File: src/rtl/uart_echo_tester.sv
// Echo-path traffic generator: drives a byte pattern into the UART transmitter,
// matches echoed bytes against an expected-byte FIFO and reports run statistics.
module uart_echo_tester #(
    parameter int unsigned NumBytes       = 16,
    parameter int unsigned MaxOutstanding = 4,
    parameter int unsigned TimeoutCycles  = 1_000_000,
    parameter logic [7:0]  Seed           = 8'h7A
) (
    input  logic        Clock,
    input  logic        Reset,
    input  logic        Start,
    input  logic [1:0]  Mode,
    output logic [7:0]  DataIn,
    output logic        DataInValid,
    input  logic        DataInReady,
    input  logic [7:0]  DataOut,
    input  logic        DataOutValid,
    output logic        DataOutReady,
    output logic        Busy,
    output logic        Done,
    output logic        Pass,
    output logic        TimedOut,
    output logic [15:0] SentCount,
    output logic [15:0] RecvCount,
    output logic [15:0] ErrorCount,
    output logic [7:0]  FirstErrExpected,
    output logic [7:0]  FirstErrGot
);

    localparam int unsigned AddrW  = $clog2(MaxOutstanding);
    localparam int unsigned CntW   = AddrW + 1;
    localparam int unsigned TimerW = (TimeoutCycles > 2) ? $clog2(TimeoutCycles) : 1;

    typedef enum logic [1:0] {
        StIdle,
        StRun,
        StDone
    } StateT;

    StateT             state;
    logic [7:0]        pattern;
    logic [1:0]        modeQ;
    logic [7:0]        fifoMem [MaxOutstanding];
    logic [AddrW-1:0]  wrPtr;
    logic [AddrW-1:0]  rdPtr;
    logic [CntW-1:0]   count;
    logic [TimerW-1:0] timer;
    logic [TimerW-1:0] timerNext;
    logic [15:0]       recvNext;

    logic fifoFull;
    logic fifoEmpty;
    logic txFire;
    logic rxFire;
    logic push;
    logic pop;
    logic headMiss;
    logic rxError;
    logic firstError;

    function automatic logic [15:0] satInc(input logic [15:0] v);
        return (v == 16'hFFFF) ? v : v + 16'd1;
    endfunction

    function automatic logic [7:0] nextPattern(input logic [7:0] p, input logic [1:0] m);
        case (m)
            2'd0:    return p;
            2'd2:    return (p >> 1) ^ (p[0] ? 8'hB8 : 8'h00);
            default: return p + 8'd1;
        endcase
    endfunction

    // Status decode from registered state; the transmit gate only sees the registered full flag
    assign fifoFull     = (count == CntW'(MaxOutstanding));
    assign fifoEmpty    = (count == '0);
    assign DataInValid  = (state == StRun) && (SentCount < 16'(NumBytes)) && !fifoFull;
    assign DataIn       = DataInValid ? pattern : 8'h00;
    assign DataOutReady = 1'b1;
    assign Busy         = (state == StRun);
    assign Done         = (state == StDone);
    assign Pass         = Done && (ErrorCount == 16'h0000) && !TimedOut;

    assign txFire     = DataInValid && DataInReady;
    assign rxFire     = (state == StRun) && DataOutValid && DataOutReady;
    assign push       = txFire;
    assign pop        = rxFire && !fifoEmpty;
    assign headMiss   = (fifoMem[rdPtr] != DataOut);
    assign rxError    = rxFire && (fifoEmpty || headMiss);
    assign firstError = rxError && (ErrorCount == 16'h0000);
    assign recvNext   = satInc(RecvCount);
    assign timerNext  = timer + TimerW'(1);

    always_ff @(posedge Clock) begin
        if (push) begin
            fifoMem[wrPtr] <= pattern;
        end
    end

    always_ff @(posedge Clock) begin
        if (Reset) begin
            state            <= StIdle;
            pattern          <= Seed;
            modeQ            <= 2'd0;
            wrPtr            <= '0;
            rdPtr            <= '0;
            count            <= '0;
            timer            <= '0;
            SentCount        <= 16'h0000;
            RecvCount        <= 16'h0000;
            ErrorCount       <= 16'h0000;
            FirstErrExpected <= 8'h00;
            FirstErrGot      <= 8'h00;
            TimedOut         <= 1'b0;
        end else begin
            case (state)
                StRun: begin
                    if (push) begin
                        wrPtr     <= wrPtr + AddrW'(1);
                        SentCount <= satInc(SentCount);
                        pattern   <= nextPattern(pattern, modeQ);
                    end
                    if (pop) begin
                        rdPtr <= rdPtr + AddrW'(1);
                    end
                    if (push && !pop) begin
                        count <= count + CntW'(1);
                    end else if (!push && pop) begin
                        count <= count - CntW'(1);
                    end
                    if (rxFire) begin
                        RecvCount <= recvNext;
                    end
                    if (rxError) begin
                        ErrorCount <= satInc(ErrorCount);
                    end
                    if (firstError) begin
                        FirstErrExpected <= fifoEmpty ? 8'h00 : fifoMem[rdPtr];
                        FirstErrGot      <= DataOut;
                    end
                    if (txFire || rxFire) begin
                        timer <= '0;
                    end else begin
                        timer <= timerNext;
                    end
                    // Completion takes priority over a coincident timeout
                    if (rxFire && (recvNext == 16'(NumBytes))) begin
                        state <= StDone;
                    end else if (!txFire && !rxFire && (timerNext == TimerW'(TimeoutCycles - 1))) begin
                        TimedOut <= 1'b1;
                        state    <= StDone;
                    end
                end
                default: begin
                    if (Start) begin
                        state            <= StRun;
                        pattern          <= ((Mode == 2'd2) && (Seed == 8'h00)) ? 8'h01 : Seed;
                        modeQ            <= Mode;
                        wrPtr            <= '0;
                        rdPtr            <= '0;
                        count            <= '0;
                        timer            <= '0;
                        SentCount        <= 16'h0000;
                        RecvCount        <= 16'h0000;
                        ErrorCount       <= 16'h0000;
                        FirstErrExpected <= 8'h00;
                        FirstErrGot      <= 8'h00;
                        TimedOut         <= 1'b0;
                    end
                end
            endcase
        end
    end

endmodule

File: config.mk
export PLATFORM = asap7
export DESIGN_NAME = uart_echo_tester
export DESIGN_NICKNAME = d
export VERILOG_FILES = /design/src/rtl/uart_echo_tester.sv
export SDC_FILE = /design/constraint.sdc
export NUM_CORES = 1
export LEC_CHECK = 0
export BUFFER_PORTS_ARGS = -buffer_cell BUFx2_ASAP7_75t_R
export CAP_MARGIN = 20
export CORE_MARGIN = 1
export CORE_UTILIZATION = 60
export CORNER = BC
export CTS_CLUSTER_SIZE = 16
export DETAILED_ROUTE_END_ITERATION = 12
export HOLD_SLACK_MARGIN = 2.0
export PLACE_DENSITY_LB_ADDON = 0.2
export SYNTH_ARGS = -nofsm -noshare
export SYNTH_HDL_FRONTEND = slang
export SYNTH_SLANG_ARGS = --single-unit
export TNS_END_PERCENT = 20
File: constraint.sdc
# times in ps, capacitances in fF
create_clock -name Clock -period 390 [get_ports Clock]
set_clock_uncertainty 5 [all_clocks]
set_input_delay 19.5 -clock Clock [delete_from_list [all_inputs] [get_ports Clock]]
set_output_delay 19.5 -clock Clock [all_outputs]
set_load 5 [all_outputs]
==> run metrics <==
Setup crit start kind register; routed wl M4 277 µm; Cells after Synth 960; area of the core 186 µm²; sequential share of power 40.5%; Vert. Die Dim 15.8 µm; first-pass GRT wire length 3740 µm; type of the worst min-delay path in2reg; vias 8853; worst setup path class reg2reg; Reg clk slew, reported paths 12 ps; minimum clock period 332 ps; largest net degree at the start of global routing 45; Ys Warns 1; Overflow after GRT 0; final hold viol count 0; Vias/cell 7.59; Max Cap Violations 0; Non-Filler Instances 1166; cell area after placement 121 µm²; vias in the first global route 7813; syn avg cell area 0.120 µm²; GPL Wtd Cong 0.573; register area share after synthesis 35.0%; DPL Wire Length 1660 µm; initial core utilization 61.9%; Post-Syn Nets 975; H-tree Lvls 4; clock share of power 45.9%; DRT iter0 DRCs 322; Max VDD drop 3880 µV; share of layout cells above drive strength 1 33.0%; RSZ-0062 raised after global routing no; Crit Path Max Fanout 22; Slew @ Worst Pin 161 ps; Post-Syn Area 115 µm²; Setup crit end kind register; DR WL/cell 1.99 µm; max-slew violation count 0; Detail Route Antenna Nets 0; Setup-failing EPs final 0; f_max 3020 MHz; Ant. Diodes 0; Total GRT Usage 11.3%; Req. time, crit path 433 ps; Clock Tree Root BUFx4; Worst-Skew Late Latency 65 ps; nets@finish 1068; total power divided by cell area 11200 mW/mm²; die area 251 µm²; HP Start DataOut[1]; CTS tree built; data arrival time of the worst path 374 ps; DRT Pass-1 Iters 4; final standard cell area without fillers 130 µm²; P&R area growth vs syn 12.7%; Power Total 1.45 mW; Slew HR 49.8%; # IOs 93; clock tree buffer depth 2; DRT M2 WL 918 µm; switching power total 0.356 mW; Yosys cell types 33; die width 15.8 µm; DR DRC count 0; clk sinks 138; Detailed Route WL 2320 µm; M3 WL 1080 µm; status finished, final reports clean; port buffer count 91; Comb power frac 13.7%; Pint 1.10 mW; Std-Cell Rows 50; # placed instances 1099; switching power share of the total 24.5%; Pleak 86.7 nW; Num CTS Buffers 17; Final Cycle Share 85.0%; FILL cells 1057; Setup TNS 0 ps; Post-CTS Setup Bufs 0; post-synthesis register bit count 138
stage by stage:
step	utilization [%]	hold slack [ps]	setup slack [ps]
finish	69.8	7.03	58.5
global route	69.8	4.38	50.7
CTS	69.8	3.90	65.2
detailed placement	64.9	30.9	68.9
global placement	64.9	30.6	72.6
floorplan	-	19.3	86.9
cells in the mapped netlist:
library cell	number	area (µm²)
AND5x1	12	1.40
NAND2x1	71	6.21
AO221x1	3	0.437
OR2x2	25	2.19
DFFHQNx1	138	40.2
OA21x2	60	6.12
OA31x2	1	0.219
OR3x1	69	6.04
BUFx2	55	4.01
OA211x2	31	3.62
OR4x1	32	3.27
XOR2x2	3	0.481
BUFx6f	2	0.292
XNOR2x2	14	2.25
AOI21x1	54	6.30
AND3x1	37	3.24
TIEHIx1	1	0.0437
AO21x1	51	4.46
OR5x1	6	0.700
AOI211x1	7	1.22
NOR3x1	1	0.160
OAI22x1	4	0.583
NOR2x1	60	5.25
INVx1	111	4.86
AO32x1	12	1.40
BUFx3	4	0.350
AND4x1	14	1.43
OA222x2	1	0.175
AND2x2	47	4.11
INVx2	2	0.117
OAI21x1	25	2.92
AOI22x1	6	0.875
AO21x2	1	0.102
power groups by stage:
stage | Sequential [mW] | Clock [mW] | Combinational, mW
6_report | 0.588 | 0.666 | 0.198
4_1_cts | 0.588 | 0.668 | 0.197
3_3_place_gp | 0.605 | 0 | 0.189
2_1_floorplan | 0.599 | 0 | 0.171
5_1_grt | 0.589 | 0.686 | 0.206
3_5_place_dp | 0.605 | 0 | 0.190
worst max-delay path: stages (launching register included):
cell	delay, ps
DFFHQNx1	53
BUFx3	33
NAND2x1	8
OA211x2	27
AO21x1	20
XNOR2x2	22
AND4x1	30
AOI211x1	31
BUFx3	36
OR4x1	33
OAI21x1	7
placed cells by master (no fill, tap or decap), types with 2 or more instances in the layout:
cell      instances
BUFx2           127
BUFx12            4
INVx5             2
NOR2x1           60
AND4x1           14
AO221x1           3
BUFx4f            3
NAND2x1          71
AOI21x1          54
AND2x2           47
OA211x2          31
OAI22x1           4
AO21x1           51
OAI21x1          25
AND3x1           37
BUFx24            3
BUFx3             9
OR2x2            25
BUFx10           16
AOI22x1           6
INVx1           111
XOR2x2            3
DFFHQNx1        138
INVx3             2
OA21x2           60
OR4x1            32
OR3x1            69
AOI211x1          7
OR5x1             6
XNOR2x2          14
AND5x1           12
AO32x1           12
INVx2             2
area by class of cell:
type                       instances  area (µm²)  share of cell area [%]
clock buffer                      28        6.04                    4.65
clock inverter                     4       0.350                   0.270
inverter                         113        4.97                    3.83
multi-input combinational        647        65.1                    50.2
sequential                       138        40.2                    31.0
tap                              100        2.92                    2.25
tie                                1      0.0437                  0.0337
timing repair buffer             135        9.97                    7.69
per-layer routing:
layer  vias to the layer above  part of all wire [%]  track usage, %
M4                          44                    12            3.31
M6                           0                     0               0
M7                           -                     0               0
M2                        4751                    40            28.1
M3                         566                    47            21.4
M5                           0                   1.9            2.41
M1                        3492                     -               -
path summary, 6_finish.rpt:
kind / end / slack, ps / cells past startpoint
worst max-delay path: FirstErrExpected[2] / 58 / 10
worst min-delay path: FirstErrGot[1] / 7 / 6
worst max register to register: FirstErrExpected[2] / 58 / 10
worst min register to register: fifoMem[1][5] / 31 / 1
registers in the layout, summed over array words and instances (netlist names), named ones only:
register	flops
pattern	8
FirstErrGot	8
FirstErrExpected	8
ErrorCount	16
count	3
timer	20
wrPtr	2
RecvCount	16
rdPtr	2
SentCount	16
fifoMem	32
modeQ	2
state	2
TimedOut	1
cells by family after synthesis:
group	after synthesis	share of synthesized area (%)
buffers and inverters	174	8.36
DFF	138	35.0
xor gates and xnor gates	17	2.37
other	1	0.0380
and+or+nand+nor	374	29.5
AOI/OAI and AO/OA	256	24.7
timing repair:
action,in CTS,in global routing
hold buffers,35,0
gates resized for setup,0,0
hold endpoints to repair,25,0
(Power assumes the default switching activity.)
